**src/rtl/half_pwm_seq.sv**
```systemverilog
// Burst sequencer for the half_pwm_die pulse generator: stages timing config,
// shadows it on each accepted start, fires io_en per period and counts completions.
module half_pwm_seq #(
    parameter int _RAM_WIDTH = 32,
    parameter int _CNT_WIDTH = 16
) (
    input  logic                  io_clk,
    input  logic                  io_rst,
    input  logic                  cfg_wr,
    input  logic [_RAM_WIDTH-1:0] cfg_die_period,
    input  logic [_RAM_WIDTH-1:0] cfg_pulse_period,
    input  logic [_CNT_WIDTH-1:0] cfg_burst_count,
    input  logic [_CNT_WIDTH-1:0] cfg_gap,
    input  logic                  start,
    input  logic                  stop,
    input  logic                  pulse_valid,
    output logic [_RAM_WIDTH-1:0] die_period,
    output logic [_RAM_WIDTH-1:0] pulse_period,
    output logic                  io_en,
    output logic                  pwm_dis,
    output logic                  busy,
    output logic                  done,
    output logic                  aborted,
    output logic                  cfg_err,
    output logic [_CNT_WIDTH-1:0] cycle_cnt
);

    typedef enum logic [2:0] {
        S_IDLE,
        S_LOAD,
        S_FIRE,
        S_WAIT,
        S_GAP,
        S_DONE,
        S_ABORT
    } state_t;

    localparam logic [_CNT_WIDTH-1:0] CNT_ONE = {{(_CNT_WIDTH-1){1'b0}}, 1'b1};

    state_t                  state;
    logic [_RAM_WIDTH-1:0]   stg_die;
    logic [_RAM_WIDTH-1:0]   stg_pulse;
    logic [_CNT_WIDTH-1:0]   stg_burst;
    logic [_CNT_WIDTH-1:0]   stg_gap;
    logic [_CNT_WIDTH-1:0]   gap_lat;
    logic [_CNT_WIDTH-1:0]   gap_cnt;
    logic [_CNT_WIDTH-1:0]   remaining;
    logic [1:0]              abort_cnt;
    logic                    stg_bad;
    logic                    nxt_bad;
    logic                    abort_req;

    always_ff @(posedge io_clk or negedge io_rst) begin
        if (!io_rst) begin
            stg_die   <= '0;
            stg_pulse <= '0;
            stg_burst <= '0;
            stg_gap   <= '0;
        end else if (cfg_wr) begin
            stg_die   <= cfg_die_period;
            stg_pulse <= cfg_pulse_period;
            stg_burst <= cfg_burst_count;
            stg_gap   <= cfg_gap;
        end
    end

    // cfg_err must coincide with LOAD, so the check is made one edge early
    // against the staging contents LOAD will actually see.
    always_comb begin
        stg_bad = (stg_die == '0) || (stg_pulse == '0) || (stg_burst == '0);
        nxt_bad = stg_bad;
        if (cfg_wr) begin
            nxt_bad = (cfg_die_period == '0) || (cfg_pulse_period == '0) ||
                      (cfg_burst_count == '0);
        end
        abort_req = stop && ((state == S_LOAD) || (state == S_FIRE) ||
                             (state == S_WAIT) || (state == S_GAP));
    end

    always_ff @(posedge io_clk or negedge io_rst) begin
        if (!io_rst) begin
            state        <= S_IDLE;
            die_period   <= '0;
            pulse_period <= '0;
            io_en        <= 1'b0;
            pwm_dis      <= 1'b0;
            busy         <= 1'b0;
            done         <= 1'b0;
            aborted      <= 1'b0;
            cfg_err      <= 1'b0;
            cycle_cnt    <= '0;
            gap_lat      <= '0;
            gap_cnt      <= '0;
            remaining    <= '0;
            abort_cnt    <= '0;
        end else begin
            io_en   <= 1'b0;
            done    <= 1'b0;
            aborted <= 1'b0;
            cfg_err <= 1'b0;
            if (abort_req) begin
                state     <= S_ABORT;
                pwm_dis   <= 1'b1;
                abort_cnt <= '0;
            end else begin
                case (state)
                    S_IDLE: begin
                        if (start) begin
                            state   <= S_LOAD;
                            busy    <= 1'b1;
                            cfg_err <= nxt_bad;
                        end
                    end
                    S_LOAD: begin
                        if (stg_bad) begin
                            state <= S_IDLE;
                            busy  <= 1'b0;
                        end else begin
                            die_period   <= stg_die;
                            pulse_period <= stg_pulse;
                            remaining    <= stg_burst;
                            gap_lat      <= stg_gap;
                            cycle_cnt    <= '0;
                            io_en        <= 1'b1;
                            state        <= S_FIRE;
                        end
                    end
                    S_FIRE: state <= S_WAIT;
                    S_WAIT: begin
                        if (pulse_valid) begin
                            cycle_cnt <= cycle_cnt + 1'b1;
                            remaining <= remaining - 1'b1;
                            if (remaining == CNT_ONE) begin
                                state <= S_DONE;
                                done  <= 1'b1;
                            end else if (gap_lat == '0) begin
                                state <= S_FIRE;
                                io_en <= 1'b1;
                            end else begin
                                gap_cnt <= gap_lat;
                                state   <= S_GAP;
                            end
                        end
                    end
                    S_GAP: begin
                        if (gap_cnt == CNT_ONE) begin
                            state <= S_FIRE;
                            io_en <= 1'b1;
                        end else begin
                            gap_cnt <= gap_cnt - 1'b1;
                        end
                    end
                    S_DONE: begin
                        state <= S_IDLE;
                        busy  <= 1'b0;
                    end
                    S_ABORT: begin
                        // two cycles of pwm_dis, then one cycle of aborted before IDLE
                        case (abort_cnt)
                            2'd0: abort_cnt <= 2'd1;
                            2'd1: begin
                                pwm_dis   <= 1'b0;
                                aborted   <= 1'b1;
                                abort_cnt <= 2'd2;
                            end
                            default: begin
                                state <= S_IDLE;
                                busy  <= 1'b0;
                            end
                        endcase
                    end
                    default: begin
                        state <= S_IDLE;
                        busy  <= 1'b0;
                    end
                endcase
            end
        end
    end

endmodule

```
**config.mk**
```make
export PLATFORM = asap7
export DESIGN_NAME = half_pwm_seq
export DESIGN_NICKNAME = d
export VERILOG_FILES = /design/src/rtl/half_pwm_seq.sv
export SDC_FILE = /design/constraint.sdc
export NUM_CORES = 1
export LEC_CHECK = 0
export ABC_AREA = 1
export BUFFER_PORTS_ARGS = -buffer_cell BUFx2_ASAP7_75t_R
export CAP_MARGIN = 15
export CORE_UTILIZATION = 50
export CORNER = BC
export CTS_BUF_LIST = BUFx16f_ASAP7_75t_R
export DETAILED_ROUTE_END_ITERATION = 12
export GPL_ROUTABILITY_DRIVEN = 0
export PLACE_DENSITY_LB_ADDON = 0.25
export SYNTH_ARGS = -nofsm -noshare
export SYNTH_HDL_FRONTEND = slang
export SYNTH_SLANG_ARGS = --single-unit
```
**constraint.sdc**
```tcl
# times in ps, capacitances in fF
create_clock -name io_clk -period 450 [get_ports io_clk]
set_input_delay 0 -clock io_clk [delete_from_list [all_inputs] [get_ports io_clk]]
set_output_delay 0 -clock io_clk [all_outputs]
set_load 0.5 [all_outputs]
```
After elaboration in Yosys (flattened, before gate mapping)
Cells that the tools add are included.
- output and inout port bits: 86
- register bits: 235
- bitwise gates (word level): 3
- multiplexer cells: 48
- add/subtract/negate cells: 3
- reduce and logical (&&, ||, !) cells: 31
- equal/unequal tests: 20
- operators with widths (kind ; count):
    32-bit logical NOT ; 4
    16-bit 2-to-1 mux ; 8
    16-bit case mux with 2 select lines ; 3
    16-bit logical NOT ; 3
    16-bit by 1-bit == test with 1-bit output (second input constant) ; 2
    16-bit by 1-bit subtractor with 16-bit output (second input constant) ; 2
    1-bit 2-to-1 mux ; 23
    3-bit 2-to-1 mux ; 7
    3-bit case mux with 6 select lines ; 1
    16-bit by 1-bit adder with 16-bit output (second input constant) ; 1
    2-bit inequality test (second input constant) ; 8
    3-bit inequality test (second input constant) ; 3
    4-bit AND reduction ; 2
    2-bit nonzero test ; 4
    1-bit logical OR ; 7
    3-bit by 2-bit == test with 1-bit output (second input constant) ; 2
    3-bit == test (second input constant) ; 2
    2-bit 2-to-1 mux ; 3
    6-bit AND reduction ; 1
    5-bit AND reduction ; 1
    1-bit case mux with 4 select lines ; 1
    2-bit case mux with 2 select lines ; 1
    2-bit AND reduction ; 2
    3-bit by 1-bit == test with 1-bit output (second input constant) ; 1
    other kinds (11) ; 13

Logic depth before layout (Yosys ltp)
Gate-level depths: netlist (run 1).
- depth after elaboration: 7
- depth in mapped cells: 12
- mapped depth without buffers: 10

Worst setup path after synthesis (run 1)
Ideal clock, no wire load.
- path kind: register to register
- start: register state[2]
- end: register gap_cnt[15]
- period minus slack after synthesis: 246.3 ps
- data arrival time: 231.0 ps
- path slack: 203.7 ps
- required time: 434.7 ps
- buffers on the path: 2
- stages on the path, launching flop included: 12
- path through: DFFASRHQNx1 -> INVx2 -> OR3x2 -> INVx2 -> BUFx6f -> OAI21x1 -> NAND2x1 -> NAND2x2 -> NOR2x2 -> BUFx6f -> NAND2x1 -> OAI21x1
- word-level cells in the longest chain between the ends: 7
- RTL lines (what ; line ; text):
    start, declared ; 40 ; state_t state;
    start signal, assigned ; 82 ; state <= S_IDLE;
    start signal, assigned ; 102 ; state <= S_ABORT;
    start signal, assigned ; 109 ; state <= S_LOAD;
    3-bit by 1-bit == test with 1-bit output / 3-bit by 2-bit == test with 1-bit output (equally long branches) ; 76 ; abort_req = stop && ((state == S_LOAD) || (state == S_FIRE) ||
    1-bit logical OR (2 in a row) ; 76 ;
    1-bit logical OR ; 77 ; (state == S_WAIT) || (state == S_GAP));
    1-bit logical AND ; 76 ;
    1-bit inverter (no line) ; n/a ;
    6-bit AND reduction (no line) ; n/a ;
    end signal, assigned ; 140 ; gap_cnt <= gap_lat;
    end signal, assigned ; 150 ; gap_cnt <= gap_cnt - 1'b1;
    end, declared ; 46 ; logic [_CNT_WIDTH-1:0] gap_cnt;
Parallel ways exist; a longest one is shown, timed or not.
A chain may end at the register's enable or synchronous reset.

Final worst setup path (run 1)
- start: register state[2]
- end: register gap_cnt[3]
Same word-level chain as after synthesis.

==> impl_metrics.yaml, run 1 <==
floorplan:
  io_pins: 188
  die-area_um2: 435.6
  rows: 69
  core-area_um2: 350.1
  die_w_um: 20.87
  start_util: 0.5086
  die_h_um: 20.87
final_layout:
  drive_gt1_frac: 0.3381
  synthToLayoutAreaGrowth_pct: 33.73
  stdcell_count: 2170
  final_nets: 2127
  design_area_um2: 238.1
  final_core_util: 0.6802
  insertedDiodeCount: 0
min_path:
  min_path_type: "input pin to register"
  holdPathEnd: "stg_gap[6]"
  hp-start: "cfg_gap[6]"
  holdPathStages: 6
drt:
  wl_m2_um: 1394
  drc: 0
  wl_m3_um: 2188
  vias_per_cell: 6.408
  wl_m4_um: 398
  wl_um: 4109
  top_layer_used: "M5"
  dr.pass1.iters: 4
  wire_per_inst_um: 1.894
  initialDrtViolationCount: 438
  vias: 13906
  drtAntennaViolNets: 0
yosys:
  syn_area_um2: 178.1
  synth_cell_type_count: 27
  yosysTopAreaCell: "DFFASRHQNx1"
  seq_area_frac_synth: 0.5003
  ys_ff_latch: 235
  synth_most_common_cell: "DFFASRHQNx1"
  ys.flop_type: "DFFASRHQNx1"
  avgSynthCellArea_um2: 0.1451
  synth_top_area_frac: 0.5003
  synthArstFlopShare: 1.000
  netlist_top_cells_area: "DFFASRHQNx1 50%, NAND2x1 8.9%, OAI21x1 8.6%, NOR2x1 8.5%, AO21x1 6.7%"
  postSynthCellCount: 1227
  yosysWarningCount: 1
  synth_commonest_cells: "235 x DFFASRHQNx1, 181 x NAND2x1, 172 x NOR2x1, 142 x INVx1, 136 x AO21x1"
critical_path:
  crit_chain: "INVx2 -> AND3x1 -> INVx1 -> OAI21x1 -> NOR2x2 -> INVx2 -> OAI21x1"
  r2r_slack_ps: 62
  cp.arrival_ps: 436
  r2r-start: "state[2]"
  worst-path-buf-inv: 3
  critical_path.top_delay_family: "buffers and inverters"
  cp-end-kind: "register"
  r2r_cells: 7
  reg2reg_to: "gap_cnt[3]"
  path_max_fanout: 19
  path_class: "register to register"
  cpPeakStageDelay_ps: 71
  cp_data_required_time_ps: 498
  start_kind: "register"
  cp_slowest_cell: "INVx1"
placement:
  placed_cells: 1745
  placed_area_um2: 203.5
  hpwl_um: 2495
  place_ws_ps: 68.42
  portBuffers: 187
power_and_ir_drop:
  switching_share: 0.4001
  power_mw: 3.201
  seqPwrFrac: 0.365
  p_leak_nw: 109.9
  total_switching_power_mw: 1.281
  combPwrFrac: 0.449
  pwr-share-clk: 0.186
  p_int_mw: 1.920
  vdd_ir_drop_max_mv: 4.257
  power_density_mw_per_mm2: 13440
timing:
  finalHoldViolCount: 0
  finalHoldWorstSlack_ps: 5.394
  max_freq_mhz: 2575
  relSlewSlack: 0.08686
  setup_tns_ps: 0
  rsz0062_at_grt: "no"
  fin_crit_sh: 0.8631
  layout_setup_ws_ps: 61.61
  worst_pin_slew_ps: 292.2
  finClkSkew_ps: 6.123
  period_needed_ps: 388.4
  finalSetupViolCount: 0
  drv_slew: 0
clocking:
  clk_latency_ps: 55
  clkSinkCount: 235
  clockRootBuffer: "BUFx16f"
  htree_num_levels: 1
  cts_buffer_depth: 3
  clk_pin_slew_ps: 14
  cts_buffers: 14
  tritoncts: "built"
  cts_resized: 0
run_status:
  status: "complete, no violations"
grt:
  grt_overflow: 0
  grt_pass1_wl_um: 6256
  grt_pass1_vias: 12995
  grt_max_degree: 98
  grt_usage: 0.1079
run:
  maxCapViolCount: 0
## state kept, by name, indices dropped and copies added, names as in the netlist
signal / flops
io_en: 1
busy: 1
pwm_dis: 1
remaining: 16
gap_lat: 16
stg_burst: 16
abort_cnt: 2
state: 3
aborted: 1
cfg_err: 1
gap_cnt: 16
die_period: 32
pulse_period: 32
cycle_cnt: 16
stg_gap: 16
done: 1
stg_pulse: 32
stg_die: 32
## placed cells by master (no fill, tap or decap), types with 15 or more instances in the layout
master	instances
AOI21x1	33
INVx1	142
OR4x1	26
NOR2x1	172
AO21x1	136
AND2x2	21
NAND2x1	180
BUFx2	587
OAI22x1	18
DFFASRHQNx1	235
OAI21x1	132
BUFx16f	15
TIEHIx1	235
## cell type report
| class | count | area [um^2] |
|---|---|---|
| clock buffer | 15 | 4.811 |
| fill | 1678 | 112.0 |
| inverter | 145 | 6.386 |
| timing repair buffer | 603 | 44.82 |
| tap | 138 | 4.024 |
| clock inverter | 8 | 0.5103 |
| multi-input combinational | 791 | 78.21 |
| tie | 235 | 10.28 |
| sequential | 235 | 89.08 |
## kinds of logic after synthesis
group                     after synthesis  synth area share
and+or+nand+nor                       441            0.2255
AOI/OAI and AO/OA                     334            0.1990
DFF                                   235            0.5003
buffers and inverters                 200           0.06059
xor gates and xnor gates               16           0.01441
other                                   1         0.0002456
## layer usage
metal  track usage  vias up
M7               0        -
M6               0        0
M5         0.02121        0
M4         0.02205      130
M3          0.2339      860
M2          0.2479     7620
M1               -     5296
## how the worst max path moves through the flow
stage          startpoint          end  slack, ps  depth (start not counted)
2_1_floorplan    state[2]  gap_cnt[15]        204                         11
3_3_place_gp     state[2]   gap_cnt[3]         76                          7
3_5_place_dp     state[2]   gap_cnt[3]         68                          7
4_1_cts          state[2]  gap_cnt[11]         67                          7
5_1_grt          state[2]  gap_cnt[11]         46                          7
6_report         state[2]   gap_cnt[3]         62                          7
## repair_timing
action / in CTS / in global routing
hold buffers: 354 / 48
endpoints found under the hold margin: 176 / 48
setup endpoints to repair: 0 / 0
setup buffers: 0 / 0
## tightest hold or removal path, cell delays in order
cell and delay (ps):
BUFx2 10, BUFx2 12, BUFx2 12, BUFx2 12, AO21x1 13, BUFx2 13
## power by group through the flow
stage               Combinational, mW  Clock [mW]  Sequential (mW)
floorplan                        1.10           0             1.15
global placement                 1.32           0             1.18
detailed placement               1.33           0             1.18
CTS                              1.42       0.597             1.16
global route                     1.51       0.619             1.18
finish                           1.44       0.597             1.17
Note: power is estimated with default switching activity, not from simulation.
==> inputs of run 2 (changes only) <==
--- a/config.mk
+++ b/config.mk
@@ -5,9 +5,10 @@
 export SDC_FILE = /design/constraint.sdc
 export NUM_CORES = 1
 export LEC_CHECK = 0
-export ABC_AREA = 1
 export BUFFER_PORTS_ARGS = -buffer_cell BUFx2_ASAP7_75t_R
 export CAP_MARGIN = 15
+export CELL_PAD_IN_SITES_DETAIL_PLACEMENT = 1
+export CELL_PAD_IN_SITES_GLOBAL_PLACEMENT = 1
 export CORE_UTILIZATION = 50
 export CORNER = BC
 export CTS_BUF_LIST = BUFx16f_ASAP7_75t_R
==> run 2 against run 1 <==
Net effect: largest power group is now sequential cells; global-route usage grew 4.5 points; first-iteration DRC count shrank 2.3%; critical path type unchanged; design area shrank 4.6%; flip-flop and latch count is the same; the flow now finishes with violations (hold timing); count of clock-buffer cells in the layout is the same; synthesized cell count shrank 7.3%; clock skew grew 5.0 ps; area after synthesis shrank 4.4%.
==> impl_metrics.yaml, run 2 <==
run_status:
  status: "complete, but fails checks"
  violations: "hold timing"
yosys:
  yosysTopAreaCell: "DFFASRHQNx1"
  ys.flop_type: "DFFASRHQNx1"
  netlist_top_cells_area: "DFFASRHQNx1 52%, AO21x1 7.3%, AOI21x1 6.3%, NOR2x1 5.6%, AND3x1 5.6%"
  synth_commonest_cells: "235 x DFFASRHQNx1, 143 x AO21x1, 122 x INVx1, 109 x NOR2x1, 108 x AND3x1"
  synth_most_common_cell: "DFFASRHQNx1"
  synth_cell_type_count: 37
  synthArstFlopShare: 1.000
  yosysWarningCount: 1
  ys_ff_latch: 235
  avgSynthCellArea_um2: 0.1496
  seq_area_frac_synth: 0.5234
  syn_area_um2: 170.2
  postSynthCellCount: 1138
  synth_top_area_frac: 0.5234
critical_path:
  path_max_fanout: 44
  r2r_slack_ps: 113
  crit_path_frequent_cell: "AND4x1"
  cp.arrival_ps: 382
  cpPeakStageDelay_ps: 57
  critical_path.top_delay_family: "simple AND/OR/NAND/NOR gates"
  start_kind: "register"
  path_class: "register to register"
  worst-path-buf-inv: 1
  cp_slowest_cell: "NAND2x2"
  crit_chain: "AND4x1 -> AND5x1 -> AND4x1 -> NOR3x2 -> NAND2x2 -> BUFx6f -> AOI21x1"
  cp_data_required_time_ps: 495
  cp-end-kind: "register"
timing:
  finalHoldViolCount: 6
  max_freq_mhz: 2967
  setup_tns_ps: 0
  drv_slew: 0
  fin_crit_sh: 0.7490
  finalSetupViolCount: 0
  finalHoldWorstSlack_ps: -5.681
  relSlewSlack: 0.2902
  layout_setup_ws_ps: 112.9
  rsz0062_at_grt: "no"
  period_needed_ps: 337.1
  finClkSkew_ps: 11.11
  worst_pin_slew_ps: 227.1
clocking:
  cts_buffer_depth: 3
  cts_buffers: 14
  clkSinkCount: 235
  tritoncts: "built"
  clk_pin_slew_ps: 19
  clk_latency_ps: 60
  clockRootBuffer: "BUFx16f"
  htree_num_levels: 1
drt:
  wire_per_inst_um: 3.020
  vias_per_cell: 7.785
  drtAntennaViolNets: 0
  initialDrtViolationCount: 428
  dr.pass1.iters: 4
  wl_um: 6151
  drc: 0
  vias: 15858
run:
  maxCapViolCount: 0
grt:
  grt_pass1_wl_um: 8043
  grt_max_degree: 99
  grt_usage: 0.1526
  grt_overflow: 0
  grt_pass1_vias: 13978
final_layout:
  synthToLayoutAreaGrowth_pct: 33.47
  insertedDiodeCount: 0
  final_nets: 1997
  drive_gt1_frac: 0.3645
  final_common_cell: "BUFx2"
  stdcell_count: 2037
  most-common-layout-cells: "570 x BUFx2, 235 x DFFASRHQNx1, 235 x TIEHIx1, 143 x AO21x1, 124 x INVx1"
floorplan:
  die-area_um2: 418.2
  rows: 68
  die_h_um: 20.45
  start_util: 0.5035
  core-area_um2: 338.1
  io_pins: 188
  die_w_um: 20.45
power_and_ir_drop:
  vdd_ir_drop_max_mv: 5.160
  power_density_mw_per_mm2: 13640
  p_leak_nw: 106.9
  power_mw: 3.099
placement:
  portBuffers: 187
  hpwl_um: 2755
  placed_cells: 1630
  place_ws_ps: 137.7
min_path:
  min_path_type: "input pin to async pin"
-- run 2: repair_timing --
action | 4_1_cts | 5_1_grt
setup endpoints to repair | 0 | 0
setup buffers | 0 | 0
hold endpoints to repair | 202 | 54
gates resized for setup | 0 | 0
hold buffers | 331 | 54
-- run 2: area by class of cell --
| type | count | area [um^2] |
|---|---|---|
| Inverter | 122 | 5.336 |
| Fill cell | 2636 | 110.9 |
| Sequential cell | 235 | 89.08 |
| Tie cell | 235 | 10.28 |
| Timing Repair Buffer | 582 | 42.88 |
| Multi-Input combinational cell | 705 | 70.39 |
| Clock buffer | 15 | 4.811 |
| Clock inverter | 7 | 0.4228 |
| Tap cell | 136 | 3.966 |
-- run 2: final timing paths --
kind                                   start  cells after the start               to
hold / removal                        io_rst                      5    die_period[5]
min in group io_clk        cfg_die_period[4]                      5       stg_die[4]
setup reg to reg                  stg_die[4]                      7   die_period[13]
setup / recovery                  stg_die[4]                      7   die_period[13]
max in group asynchronous             io_rst                      5       gap_cnt[5]
hold reg to reg              pulse_period[8]                      1  pulse_period[8]
-- run 2: through the flow --
stage,util,hold WS (ps),cell area [um^2]
floorplan,-,-16.90,180.4
global placement,0.5734,13.98,193.9
detailed placement,0.5734,14.11,193.9
CTS,0.6603,-7.360,223.2
global route,0.6719,-1.559,227.2
finish,0.6719,-5.681,227.2
-- run 2: logic make-up (layout without fill, tap and decap cells) --
group,count (synthesis),count (layout),synth area share
other,1,235,0.0002570
XOR/XNOR,1,1,0.0009423
AND/OR/NAND/NOR,375,375,0.2052
AO/OA/AOI/OAI,329,329,0.2063
buffers and inverters,197,726,0.06390
flip-flops,235,235,0.5234
-- run 2: metal layers --
layer  wire length, um  share of wire  global-route usage  up-vias
M7                   0              0                   0        -
M6                   0              0                   0        0
M5                 246          0.040             0.02992        0
M4                 858           0.14             0.03880      209
M3                3292           0.54              0.3454     1797
M2                1754           0.29              0.3267     8634
M1                   -              -                   -     5218
-- run 2: tightest hold or removal path, stage by stage --
cell,delay (ps)
BUFx2,10
BUFx2,11
BUFx2,12
BUFx4f,14
BUFx6f,25
-- run 2: where the power goes --
| group | internal (mW) | total, mW | switching (mW) |
|---|---|---|---|
| clock | 0.311 | 0.609 | 0.299 |
| combinational | 0.584 | 1.15 | 0.563 |
| sequential | 1.05 | 1.34 | 0.292 |
